**src/rtl/doorlock_pkg.sv**
```systemverilog
// Shared types and constants for the doorlock sequencing FSM.
package doorlock_pkg;

    // BCD digit width and number of digit keys on the keypad.
    localparam int unsigned DIGIT_W = 4;
    localparam int unsigned N_KEYS  = 10;

    // FSM state encodings as seen on state_o.
    typedef enum logic [2:0] {
        IDLE     = 3'd0,
        ENTRY    = 3'd1,
        CHG_AUTH = 3'd2,
        CHG_NEW  = 3'd3,
        LOCKOUT  = 3'd4
    } state_e;

endpackage

```
**src/rtl/doorlock_ctrl_key_enc.sv**
```systemverilog
// One-hot digit key to BCD encoder; flags a key only when exactly one bit is set.
module key_enc
    import doorlock_pkg::*;
(
    input  logic [N_KEYS-1:0]  bt_i,
    output logic [DIGIT_W-1:0] bcd_o,
    output logic               valid_o
);

    logic [3:0] hits;

    // Count set bits and remember the index of the (last) set one.
    always_comb begin
        bcd_o = '0;
        hits  = '0;
        for (int unsigned i = 0; i < N_KEYS; i++) begin
            if (bt_i[i]) begin
                bcd_o = DIGIT_W'(i);
                hits  = hits + 4'd1;
            end
        end
        valid_o = (hits == 4'd1);
    end

endmodule

```
**src/rtl/doorlock_ctrl.sv**
```systemverilog
// Doorlock sequencing FSM: code entry, verification, password change and lockout.
module doorlock_ctrl
    import doorlock_pkg::*;
#(
    parameter int unsigned               PW_LEN   = 4,
    parameter int unsigned               MAX_FAIL = 3,
    parameter logic [31:0]               T_IDLE   = 32'd250_000_000,
    parameter logic [31:0]               T_LOCK   = 32'd500_000_000,
    parameter logic [DIGIT_W*PW_LEN-1:0] INIT_PW  = 16'h1234
) (
    input  logic        clk,
    input  logic        n_rst,
    input  logic [9:0]  bt_i,
    input  logic        btstar_i,
    output logic        open_o,
    output logic        err_o,
    output logic        lock_o,
    output logic        chg_o,
    output logic [3:0]  cnt_o,
    output logic [2:0]  state_o
);

    localparam int unsigned BW          = DIGIT_W * PW_LEN;
    localparam logic [3:0]  CNT_FULL    = 4'(PW_LEN);
    localparam logic [3:0]  FAIL_LIM    = 4'(MAX_FAIL);
    localparam logic [31:0] IDLE_RELOAD = T_IDLE - 32'd1;
    localparam logic [31:0] LOCK_RELOAD = T_LOCK - 32'd1;

    state_e               state_q, state_d;
    logic [BW-1:0]        entry_q, entry_d;
    logic [BW-1:0]        pw_q, pw_d;
    logic [3:0]           cnt_q, cnt_d;
    logic [3:0]           fail_q, fail_d;
    logic [31:0]          timer_q, timer_d;
    logic                 open_q, open_d;
    logic                 err_q, err_d;

    logic [DIGIT_W-1:0]   key_bcd;
    logic                 key_valid;
    logic                 dig;
    logic                 match;
    logic [3:0]           fail_inc;

    key_enc u_key_enc (
        .bt_i    (bt_i),
        .bcd_o   (key_bcd),
        .valid_o (key_valid)
    );

    // A star in the same cycle drops any digit.
    assign dig      = key_valid & ~btstar_i;
    assign match    = (cnt_q == CNT_FULL) && (entry_q == pw_q);
    assign fail_inc = fail_q + 4'd1;

    // State register and datapath registers, async active-low reset.
    always_ff @(posedge clk or negedge n_rst) begin
        if (!n_rst) begin
            state_q <= IDLE;
            entry_q <= '0;
            pw_q    <= INIT_PW;
            cnt_q   <= '0;
            fail_q  <= '0;
            timer_q <= '0;
            open_q  <= 1'b0;
            err_q   <= 1'b0;
        end else begin
            state_q <= state_d;
            entry_q <= entry_d;
            pw_q    <= pw_d;
            cnt_q   <= cnt_d;
            fail_q  <= fail_d;
            timer_q <= timer_d;
            open_q  <= open_d;
            err_q   <= err_d;
        end
    end

    // Next-state, entry buffer, timer and fail-counter logic.
    always_comb begin
        state_d = state_q;
        entry_d = entry_q;
        pw_d    = pw_q;
        cnt_d   = cnt_q;
        fail_d  = fail_q;
        timer_d = timer_q;
        open_d  = 1'b0;
        err_d   = 1'b0;

        case (state_q)
            IDLE: begin
                if (btstar_i) begin
                    state_d = CHG_AUTH;
                    entry_d = '0;
                    cnt_d   = '0;
                    timer_d = IDLE_RELOAD;
                end else if (dig) begin
                    state_d = ENTRY;
                    entry_d = BW'(key_bcd);
                    cnt_d   = 4'd1;
                    timer_d = IDLE_RELOAD;
                end
            end

            ENTRY, CHG_AUTH, CHG_NEW: begin
                if (btstar_i) begin
                    // Every star leaves with an empty buffer; only the target differs.
                    entry_d = '0;
                    cnt_d   = '0;
                    timer_d = '0;
                    state_d = IDLE;
                    if (state_q == CHG_NEW) begin
                        if (cnt_q == CNT_FULL) begin
                            pw_d   = entry_q;
                            open_d = 1'b1;
                            fail_d = '0;
                        end else begin
                            err_d = 1'b1;
                        end
                    end else if (match) begin
                        if (state_q == ENTRY) begin
                            open_d = 1'b1;
                            fail_d = '0;
                        end else begin
                            state_d = CHG_NEW;
                            timer_d = IDLE_RELOAD;
                        end
                    end else begin
                        err_d  = 1'b1;
                        fail_d = fail_inc;
                        if (fail_inc >= FAIL_LIM) begin
                            state_d = LOCKOUT;
                            timer_d = LOCK_RELOAD;
                        end
                    end
                end else if (dig) begin
                    timer_d = IDLE_RELOAD;
                    if (cnt_q != CNT_FULL) begin
                        entry_d = (entry_q << DIGIT_W) | BW'(key_bcd);
                        cnt_d   = cnt_q + 4'd1;
                    end
                end else if (timer_q == '0) begin
                    state_d = IDLE;
                    entry_d = '0;
                    cnt_d   = '0;
                end else begin
                    timer_d = timer_q - 32'd1;
                end
            end

            LOCKOUT: begin
                if (timer_q == '0) begin
                    state_d = IDLE;
                    fail_d  = '0;
                end else begin
                    timer_d = timer_q - 32'd1;
                end
            end

            default: begin
                state_d = IDLE;
                entry_d = '0;
                cnt_d   = '0;
                timer_d = '0;
            end
        endcase
    end

    assign open_o  = open_q;
    assign err_o   = err_q;
    assign lock_o  = (state_q == LOCKOUT);
    assign chg_o   = (state_q == CHG_AUTH) || (state_q == CHG_NEW);
    assign cnt_o   = cnt_q;
    assign state_o = state_q;

endmodule

```
**config.mk**
```make
export PLATFORM = ihp-sg13g2
export DESIGN_NAME = doorlock_ctrl
export DESIGN_NICKNAME = d
export VERILOG_FILES = /design/src/rtl/doorlock_pkg.sv /design/src/rtl/doorlock_ctrl_key_enc.sv /design/src/rtl/doorlock_ctrl.sv
export SDC_FILE = /design/constraint.sdc
export NUM_CORES = 1
export LEC_CHECK = 0
export ABC_CLOCK_PERIOD_IN_PS = 1930
export BUFFER_PORTS_ARGS = -buffer_cell sg13g2_buf_4
export CORE_MARGIN = 22
export CORE_UTILIZATION = 38
export DETAILED_ROUTE_END_ITERATION = 8
export GPL_ROUTABILITY_DRIVEN = 0
export PLACE_DENSITY = 0.63
export SYNTH_ARGS = -nofsm -noshare
export SYNTH_HDL_FRONTEND = slang
export SYNTH_SLANG_ARGS = --single-unit
```
**constraint.sdc**
```tcl
create_clock -name clk -period 1.93 [get_ports clk]
set_clock_uncertainty 0.2 [all_clocks]
set_input_delay 0.386 -clock clk [delete_from_list [all_inputs] [get_ports clk]]
set_output_delay 0.386 -clock clk [all_outputs]
set_load 0.005 [all_outputs]
```
# == After elaboration in Yosys (flattened, before gate mapping) ==
# Cells that the tools add are included.
# op_classes
magnitude_cmp,1
n_eq_ne,16
n_bitwise,4
reduce_logical,10
add_sub_neg,12
n_mux,70
# op_table
cell,n
$mux W32,7
$mux W16,6
$pmux W32 S3,1
$mux W4,22
$pmux W16 S3,1
$add A4 B1 Y4 const B,10
$mux W3,12
$logic_not A32 Y1,1
$sub A32 B1 Y32 const B,1
$mux W29,1
$mux W28,1
$eq A16 B16 Y1,1
$or A16 B4 Y16,1
$mux W1,13
$ne A4 B4 Y1 const B,3
$pmux W4 S3,1
$ne A3 B3 Y1 const B,3
$pmux W3 S3,1
$pmux W4 S2,1
$reduce_and A4 Y1,2
$eq A3 B2 Y1 const B,2
$mux W2,3
$reduce_and A5 Y1,1
$eq A4 B1 Y1 const B,1
16 further kinds,17
# totals
elab_cells,121
ff_bits,77
in_bits,13
out_inout_bits,11

# == Longest topological paths before layout ==
# Gate-level depths: netlist of run 1.
# depth
word_depth,24
mapped_depth,12
mapped_depth_nobuf,8

# == Modules after synthesis ==
# Synthesis of run 1 repeated with hierarchy kept, for this count alone.
# unflattened
cells_unflattened,555
area_unflattened_um2,8318.8
# modules_own_cells
mod,n_inst,seq_area_each_um2,area_each_um2,cells_each
doorlock_ctrl,1,3772.1,7986.8,520
key_enc,1,0.0,332.0,35

# == Worst setup path after synthesis of run 1 ==
# No wires, ideal clock.
# synth_timing
kind,input -> register
startpoint,input bt_i[4]
endpoint,register cnt_q[0] (netlist: cnt_o[0])
t_arrival_ns,1.723
path_buffers,3
path_slack_ns,-0.115
stages,11
setup_time_ns,0.122
t_required_ns,1.608
cell_sequence,buf_2 xnor2_1 xnor2_1 mux2_1 nor2_1 a22oi_1 or3_2 nand3_1 buf_4 buf_16 mux2_1
# synth_via
elab_chain_len,16
elab_cells_between_ends,20
cone_classes,add/sub: 5; eq/ne: 4; mux: 9; bitwise: 1; reduce/logical: 1
# synth_lines
element,line_no,source
start: declaration,doorlock_ctrl.sv:13,"input logic [9:0] bt_i,"
$mux W4 (*),doorlock_ctrl_key_enc.sv:17,if (bt_i[i]) begin
$add A4 B1 Y4,doorlock_ctrl_key_enc.sv:19,hits = hits + 4'd1;
$mux W4 (*),doorlock_ctrl_key_enc.sv:17,
$add A4 B1 Y4,doorlock_ctrl_key_enc.sv:19,
$mux W4 (*),doorlock_ctrl_key_enc.sv:17,
$add A4 B1 Y4,doorlock_ctrl_key_enc.sv:19,
$mux W4 (*),doorlock_ctrl_key_enc.sv:17,
$add A4 B1 Y4,doorlock_ctrl_key_enc.sv:19,
$mux W4 (*),doorlock_ctrl_key_enc.sv:17,
$add A4 B1 Y4,doorlock_ctrl_key_enc.sv:19,
$mux W4 (*),doorlock_ctrl_key_enc.sv:17,
$eq A4 B1 Y1 (*),doorlock_ctrl_key_enc.sv:22,valid_o = (hits == 4'd1);
$and A1 B1 Y1 (*),doorlock_ctrl.sv:51,assign dig = key_valid & ~btstar_i;
$mux W4,doorlock_ctrl.sv:135,end else if (dig) begin
$mux W4,doorlock_ctrl.sv:105,if (btstar_i) begin
$pmux W4 S3,doorlock_ctrl.sv:89,case (state_q)
end signal: assignment,doorlock_ctrl.sv:70,cnt_q <= cnt_d;
end: declaration,doorlock_ctrl.sv:32,"logic [3:0] cnt_q, cnt_d;"
# Mark *: on every way between the ends. The rest lies on a longest branch, timed or not.
# A chain may end at the register's enable or synchronous reset.

# == Worst setup path after layout of run 1 ==
# layout_timing
startpoint,input bt_i[1]
endpoint,register entry_q[7]
# layout_via
elab_chain_len,22
elab_cells_between_ends,26
cone_classes,add/sub: 8; eq/ne: 4; mux: 12; bitwise: 1; reduce/logical: 1
# layout_lines
element,line_no,source
$mux W4 (*),doorlock_ctrl_key_enc.sv:17,
$add A4 B1 Y4,doorlock_ctrl_key_enc.sv:19,
$mux W4 (*),doorlock_ctrl_key_enc.sv:17,
$add A4 B1 Y4,doorlock_ctrl_key_enc.sv:19,
$mux W4 (*),doorlock_ctrl_key_enc.sv:17,
$add A4 B1 Y4,doorlock_ctrl_key_enc.sv:19,
$mux W4 (*),doorlock_ctrl_key_enc.sv:17,
$add A4 B1 Y4,doorlock_ctrl_key_enc.sv:19,
[... 6 more ...],-,
$mux W4 (*),doorlock_ctrl_key_enc.sv:17,
$add A4 B1 Y4,doorlock_ctrl_key_enc.sv:19,
$mux W4 (*),doorlock_ctrl_key_enc.sv:17,
$eq A4 B1 Y1 (*),doorlock_ctrl_key_enc.sv:22,
$and A1 B1 Y1 (*),doorlock_ctrl.sv:51,
$mux W16,doorlock_ctrl.sv:135,
$mux W16,doorlock_ctrl.sv:105,
$pmux W16 S3,doorlock_ctrl.sv:89,
end signal: assignment,doorlock_ctrl.sv:68,entry_q <= entry_d;
end: declaration,doorlock_ctrl.sv:30,"logic [BW-1:0] entry_q, entry_d;"
# Marks and branches as above.

==> results.txt, run 1 <==
----------------------------------------------------
[Global route]
  Pin count of the biggest net entering global routing ... 17
  Antenna violations before repair ... 0
  Overflow after GRT ... 0
  Number of global-route vias before repair ... 4,050
  Global-route usage over all layers ... 5.957%
  Global-route wire length before repair ... 25,210 um

[Final layout]
  Net count reported at finish ... roughly 650
  Layout cell share with drive strength beyond 1 ... about 14%
  Synthesis-to-finish area growth ... 23.49%
  Cell Count, Final, Fillers Out ... approximately 640
  Final antenna diode count ... 0
  Post-route core utilization ... 47.72%

[Die]
  Number of I/O pins ... 24
  Die area ... around 0.036 mm2
  Starting utilization of the core area ... 38.64%
  DIE WIDTH ... roughly 190 um
  Std-Cell Rows ... 38
  Placeable core region ... 0.02089 mm2
  Die extent in y ... around 190 um
  Well Taps ... 0

[Logic synthesis]
  Xor/xnor share of the synthesized area ... under 10%
  Yosys top cell area share ... roughly 47%
  Multiplexer share of the synthesized area ... 6.744%
  Summed instance area of the synthesized netlist ... 0.008072 mm2
  Unique masters post-synth ... 34
  Post-synthesis cell type with the largest combined area ... dfrbpq_1
  Post-synthesis sequential area ratio ... 46.73%
  Main combinational cell family by area after synthesis ... simple AND/OR/NAND/NOR gates
  Post-synthesis net count ... 525
  Mean area per synthesized cell ... between 15 and 20 um2
  Number of synthesized register bits ... 77
  Simple-gate share of the synthesized area ... a little over a fifth
  Leading post-synthesis cells by cell area ... dfrbpq_1, mux2_1, o21ai_1, a21oi_1, nor2_1
  Synthesized instance count ... around 500
  Yosys warnings ... 1
  Post-synthesis compound-gate area fraction ... about 15%

[STA]
  Final hold violation count ... 0
  Tmin final ... 1.872 ns
  Tightest slew margin relative to the limit ... roughly nine tenths
  Pins over their fanout limit ... 1
  Final Slew Violations ... 0
  Max Fclk ... between 500 and 600 MHz
  Period utilisation layout ... between 90% and 100%
  Setup TNS ... 0 ns
  Worst hold slack across all endpoints ... between 0.07 and 0.08 ns
  Setup violations, final ... 0
  Transition at the pin with the smallest max-transition slack ... ~0.24 ns

[Worst setup path]
  Startpoint-to-endpoint class of the critical path ... in -> reg
  Type of origin of the critical path ... input pin
  Signal arrival time at the worst endpoint ... 1.85 ns
  Slack of the worst reg-to-reg path ... approximately 0.090 ns
  R2R Path End ... entry_q[7]
  Cell type with the highest occurrence count on the critical path ... buf_4
  Origin of the worst setup path ... bt_i[1]
  Reg2Reg Launch Point ... timer_q[7]
  CP max FO ... 4
  Bufs and invs on worst path ... 4
  Cell count along the critical path ... 12
  Endpoint class of the critical path ... register
  Delay contributed by the slowest stage of the critical path ... approximately 0.21 ns
  Count of cells along the worst register-to-register path ... 10
  Cell type group with the largest total delay on the critical path ... simple AND/OR/NAND/NOR gates
  Chain of cells forming the critical path ... buf_4 > xnor2_1 > buf_1 > nor4_2 > o21ai_1 > nor2b_2 > a22oi_1 > or3_2 > nand3_1 > buf_4 > buf_2 > mux2_1
  Critical path required time ... approximately 1.9 ns
  Cell with the biggest individual delay on the critical path ... or3_2

[Pwr]
  PnR Total Power ... 6.359 mW
  Worst vdd ir ... approximately 10 mV
  Fraction of power consumed by combinational cells ... between 20% and 30%
  Net switching component of the power ... 1.642 mW
  Clock network power share ... about 28%
  Net switching share of the total power ... ~26%
  Total internal power ... ~4.7 mW
  Static leakage ... between 700 and 800 nW
  P per Cell Area ... between 600 and 700 mW/mm2
  Sequential power share ... a little under half

[Clocking]
  Number of buffers added by the clock tree synthesis step ... 17
  Source-to-sink clock delay at the later pin of the worst-skew pair ... around 0.3 ns
  Post-CTS Hold Buffers ... 0
  CTS tree ... built
  Clock Sink Count ... between 70 and 80
  Clock root cell ... buf_8
  Clock-pin slew reported for the worst setup and hold paths after clock tree synthesis ... ~0.030 ns
  # H-tree levels ... 4
  CTS Buffer Depth ... 2

[Routing]
  Detailed router's first-iteration violation count ... 237
  Total DRC errors in the routed layout ... 0
  Detailed-route via count ... between 4,000 and 5,000
  Via/cell ratio ... about 6.3
  Wire length on Metal3 ... between 6000 and 7000 um
  Remaining number of nets flagged by the antenna check after routing ... 0
  Metal2 routed wirelength after detailed routing ... ~8500 um
  Total length of routed Metal4 wires ... about 370 um
  Routed Wire Length ... between 15,000 and 20,000 um
  Detail-routed net length per standard cell ... between 20 and 25 um
  Count of TritonRoute iterations in the first routing pass ... 4

[Worst hold path]
  Worst hold-check path type ... reg -> reg
  Hold endpoint ... timer_q[31]
  Depth of the worst hold-timing path ... 1
  Startpoint of the lowest-slack hold path ... timer_q[31]

[Outcome]
  Result of the run ... complete, but fails checks
  Violations in the final reports ... fanout limit

[Run]
  Number of max-cap violations ... 0

[Placement]
  Number of input and output port buffers inserted ... 23
  # placed instances ... 603
  Detailed placement HPWL ... between 10,000 and 15,000 um

----------------------------------------------------
-- kinds of logic (layout without fill, tap and decap cells) --
logic type,after synthesis,in the layout
AO/OA/AOI/OAI,124,124
XOR/XNOR,21,21
multiplexers,30,30
flip-flops,77,77
buffers and inverters,70,194
AND/OR/NAND/NOR,190,190
-- worst register-to-register path, delay by kind of cell, from the launching register on --
kind / cells / stage delay (ns)
AND/OR/NAND/NOR: 6 / 0.84
buffers and inverters: 2 / 0.23
flip-flops: 1 / 0.19
multiplexers: 1 / 0.14
AO/OA/AOI/OAI: 1 / 0.11
-- stage by stage --
step | setup slack, ns | instance area (um2)
2_1_floorplan | -0.05777 | 8129
3_3_place_gp | -0.2276 | 8929
3_5_place_dp | -0.2661 | 8929
4_1_cts | 0.01765 | 9694
5_1_grt | -0.03643 | 9968
6_report | 0.05837 | 9968
-- state kept, by name, indices dropped and copies added, names as in the netlist --
register / cells
timer_q: 32
entry_q: 16
pw_q: 16
cnt_o: 4
fail_q: 4
state_o: 3
err_o: 1
open_o: 1
-- timing repair --
action                                 4_1_cts  5_1_grt
setup buffers                                0       13
endpoints found under the hold margin        0        0
gates resized for setup                      0       24
setup endpoints to repair                    0       54
-- layout make-up --
cell class | instances | area [um2]
Multi-Input combinational cell | 365 | 3935
Inverter | 40 | 217.7
Clock inverter | 3 | 16.33
Clock buffer | 17 | 749.3
Timing Repair Buffer | 134 | 1277
Sequential cell | 77 | 3772
Fill cell | 1216 | 10920
-- power groups by stage --
| stage | clock network (mW) | logic, mW | registers, mW |
|---|---|---|---|
| floorplan | 0 | 1.10 | 2.83 |
| finish | 1.77 | 1.71 | 2.88 |
| detailed placement | 0 | 1.63 | 2.89 |
| global route | 1.86 | 1.90 | 2.91 |
| CTS | 1.80 | 1.64 | 2.87 |
| global placement | 0 | 1.58 | 2.88 |
-- how the worst max path moves through the flow --
stage | endpoint | slack [ns]
2_1_floorplan | cnt_o[0] | -0.06
3_3_place_gp | entry_q[15] | -0.23
3_5_place_dp | entry_q[11] | -0.27
4_1_cts | entry_q[9] | 0.02
5_1_grt | entry_q[7] | -0.04
6_report | entry_q[7] | 0.06
-- metal layers --
layer   global-route usage [%]  vias up  part of all wire, %
Metal1                       -     2089                    -
Metal3                   9.262       70                   43
Metal4                       0        0                  2.4
Metal5                       0        -                    0
Metal2                   15.24     1843                   54
-- cells in the final DEF (no fill, tap or decap), types with 22 or more instances in the layout --
| cell | instances |
|---|---|
| a22oi_1 | 24 |
| nand3_1 | 22 |
| nand2_1 | 36 |
| a21oi_1 | 33 |
| o21ai_1 | 50 |
| dfrbpq_1 | 77 |
| buf_1 | 85 |
| buf_4 | 29 |
| and2_1 | 22 |
| inv_1 | 43 |
| mux2_1 | 30 |
| nor2_1 | 34 |
-- synthesized netlist by cell type --
cell type and number:
dfrbpq_1 77, o21ai_1 50, inv_1 40, nor2_1 37, nand2_1 36, a21oi_1 35, mux2_1 30, a22oi_1 24
and2_1 22, nand3_1 22, buf_1 18, nor3_1 13, nor4_1 13, nor2b_1 12, xor2_1 12, a21o_1 10
buf_2 9, xnor2_1 9, nand2b_1 7, nand4_1 6, or2_1 6, a221oi_1 4, and4_1 3, nand3b_1 3
and3_1 2, buf_4 2, nor4_2 2, or4_1 2, a21oi_2 1, buf_16 1, nand2_2 1, nor3_2 1
or3_1 1, or3_2 1
Note: power is estimated with default switching activity, not from simulation.
==> run 2, diff against run 1 <==
RECOVER_POWER = 25   (was not set)
==> run 2 against run 1 <==
The run still ends with fanout limit unresolved. Worst hold slack is essentially flat. Critical path depth is the same. Flip-flop and latch count is the same. Non-clock buffer count is the same. Sequential power is essentially flat. Count of clock-buffer cells in the layout is the same. Largest power group unchanged. Highest routed layer unchanged.
==> results.txt, run 2 (same netlist as run 1, synthesis figures left out) <==
----------------------------------------------------
[Outcome]
  Result of the run ... complete, but fails checks
  Violations in the final reports ... fanout limit

[Clocking]
  Clock root cell ... buf_8
  CTS tree ... built
  Source-to-sink clock delay at the later pin of the worst-skew pair ... 0.30 ns (about the same)
  Number of buffers added by the clock tree synthesis step ... 17 (unchanged)
  Clock Sink Count ... 77 (unchanged)
  # H-tree levels ... 4 (unchanged)
  Clock-pin slew reported for the worst setup and hold paths after clock tree synthesis ... 0.03 ns (about the same)
  CTS Buffer Depth ... 2 (unchanged)

[Global route]
  Pin count of the biggest net entering global routing ... 17 (unchanged)
  Number of global-route vias before repair ... 4,050 (unchanged)
  Global-route usage over all layers ... 5.957% (unchanged)
  Overflow after GRT ... 0 (unchanged)
  Global-route wire length before repair ... 25,210 um (unchanged)
  Antenna violations before repair ... 0 (unchanged)

[Final layout]
  Final antenna diode count ... 0 (unchanged)
  Area of all sequential standard cells ... 0.003772 mm2 (unchanged)
  Net count reported at finish ... 648 (unchanged)
  Total of fill cells in the finished design ... 1,217 (+0.082%)
  Area of combinational cells with multiple inputs ... 0.003935 mm2 (unchanged)
  Leading cell types in the layout, fill and taps excluded ... buf_1, dfrbpq_1, o21ai_1
  Largest Register ... timer_q
  Largest registers ... timer_q (32), entry_q (16), pw_q (16)
  Cell Count, Final, Fillers Out ... 636 (unchanged)
  Most common cell after layout, fill and taps aside ... buf_1
  Synthesis-to-finish area growth ... 23.38% (about the same)
  Post-layout instance area ... 0.009959 mm2 (about the same)
  Number of flip-flops under the largest register name ... 32 (unchanged)
  Layout cell share with drive strength beyond 1 ... 13.99% (-0.31 points)

[Placement]
  # placed instances ... 603 (unchanged)
  Number of input and output port buffers inserted ... 23 (unchanged)
  Detailed placement HPWL ... 11,690 um (unchanged)
  Post-placement cell area ... 0.008929 mm2 (unchanged)
  Pre-CTS setup slack ... -0.2661 ns (unchanged)

[STA]
  Period utilisation layout ... 96.98% (about the same)
  Transition at the pin with the smallest max-transition slack ... 0.2534 ns (+0.01211 ns)
  Worst hold slack across all endpoints ... 0.07665 ns (-0.0000009000 ns)
  Pins over their fanout limit ... 1 (unchanged)
  Max Fclk ... 534.3 MHz (unchanged)
  Final hold violation count ... 0 (unchanged)
  Tightest slew margin relative to the limit ... 89.89% (-0.48 points)
  Final Slew Violations ... 0 (unchanged)
  Setup WS post-layout ... 0.05837 ns (-0.000002200 ns)
  Tmin final ... 1.872 ns (+0.000002200 ns)
  Setup violations, final ... 0 (unchanged)

[Die]
  DIE WIDTH ... 189.8 um (unchanged)
  Die area ... 0.03601 mm2 (unchanged)
  Starting utilization of the core area ... 38.64% (unchanged)
  Placeable core region ... 0.02089 mm2 (unchanged)
  Number of I/O pins ... 24 (unchanged)
  Well Taps ... 0 (unchanged)
  Die extent in y ... 189.8 um (unchanged)
  Std-Cell Rows ... 38 (unchanged)

[Routing]
  Detailed-route via count ... 3,996 (-0.15%)
  Total DRC errors in the routed layout ... 0 (unchanged)
  Detailed router's first-iteration violation count ... 238 (+0.42%)
  Remaining number of nets flagged by the antenna check after routing ... 0 (unchanged)
  Detail-routed net length per standard cell ... 24.42 um (about the same)
  Routed Wire Length ... 15,530 um (about the same)
  Count of TritonRoute iterations in the first routing pass ... 4 (unchanged)
  Via/cell ratio ... 6.283 (-0.15%)

[Worst setup path]
  R2R Path End ... entry_q[7]
  Critical path required time ... 1.91 ns (about the same)
  Startpoint-to-endpoint class of the critical path ... in -> reg
  Signal arrival time at the worst endpoint ... 1.85 ns (about the same)
  Count of cells along the worst register-to-register path ... 10 (unchanged)
  Slack of the worst reg-to-reg path ... 0.09 ns (about the same)
  CP max FO ... 4 (unchanged)
  Endpoint class of the critical path ... register
  Type of origin of the critical path ... input pin
  Reg2Reg Launch Point ... timer_q[7]

[Worst hold path]
  Hold endpoint ... timer_q[31]
  Depth of the worst hold-timing path ... 1 (unchanged)
  Worst hold-check path type ... reg -> reg
  Startpoint of the lowest-slack hold path ... timer_q[31]

[Pwr]
  Worst vdd ir ... 9.806 mV (+0.11%)
  Static leakage ... 745.3 nW (about the same)
  P per Cell Area ... 638.3 mW/mm2 (about the same)

[Run]
  Number of max-cap violations ... 0 (unchanged)

----------------------------------------------------
[run 2: how the worst max path moves through the flow]
| stage | startpoint | end | cells past startpoint |
|---|---|---|---|
| floorplan | bt_i[4] | cnt_o[0] | 12 |
| global placement | bt_i[4] | entry_q[15] | 11 |
| detailed placement | bt_i[9] | entry_q[11] | 10 |
| CTS | bt_i[9] | entry_q[9] | 10 |
| global route | timer_q[6] | entry_q[7] | 10 |
| finish | bt_i[1] | entry_q[7] | 12 |
[run 2: final cells by class]
type	count	area share, %
inverter	40	2.186
timing repair buffer	134	12.73
clock buffer	17	7.524
sequential	77	37.88
clock inverter	3	0.1640
multi-input combinational	365	39.52
[run 2: timing repair]
| action | CTS | global route |
|---|---|---|
| hold buffers | 0 | 0 |
| endpoints found under the setup margin | 0 | 54 |
| setup buffers | 0 | 13 |
| endpoints found under the hold margin | 0 | 0 |
| resized for setup | 0 | 24 |
[run 2: through the flow]
step / TNS, ns / utilization (%) / power, mW
final: 0 / 47.67 / 6.357
after global routing: -0.3107 / 47.67 / 6.668
after CTS: 0 / 46.40 / 6.306
after detailed placement: -10.35 / 42.74 / 4.521
after global placement: -7.913 / 42.74 / 4.456
after floorplan: -0.5597 / - / 3.931
[run 2: routing by layer]
metal | vias to the layer above | GRT usage, % | wire length (um) | part of all wire [%]
Metal1 | 2088 | - | - | -
Metal2 | 1836 | 15.24 | 8473 | 55
Metal3 | 72 | 9.262 | 6694 | 43
Metal4 | 0 | 0 | 365 | 2.3
Metal5 | - | 0 | 0 | 0
[run 2: critical path: stages]
cell and delay [ns]:
buf_4 0.07, xnor2_1 0.17, buf_1 0.13, nor4_2 0.04, o21ai_1 0.09, nor2b_2 0.14
a22oi_1 0.14, or3_2 0.21, nand3_1 0.06, buf_4 0.12, buf_2 0.11, mux2_1 0.17
[run 2: power by group]
part,switching (mW),internal (mW)
logic,0.921,0.788
registers,0.196,2.68
clock network,0.524,1.24
total,1.64,4.71
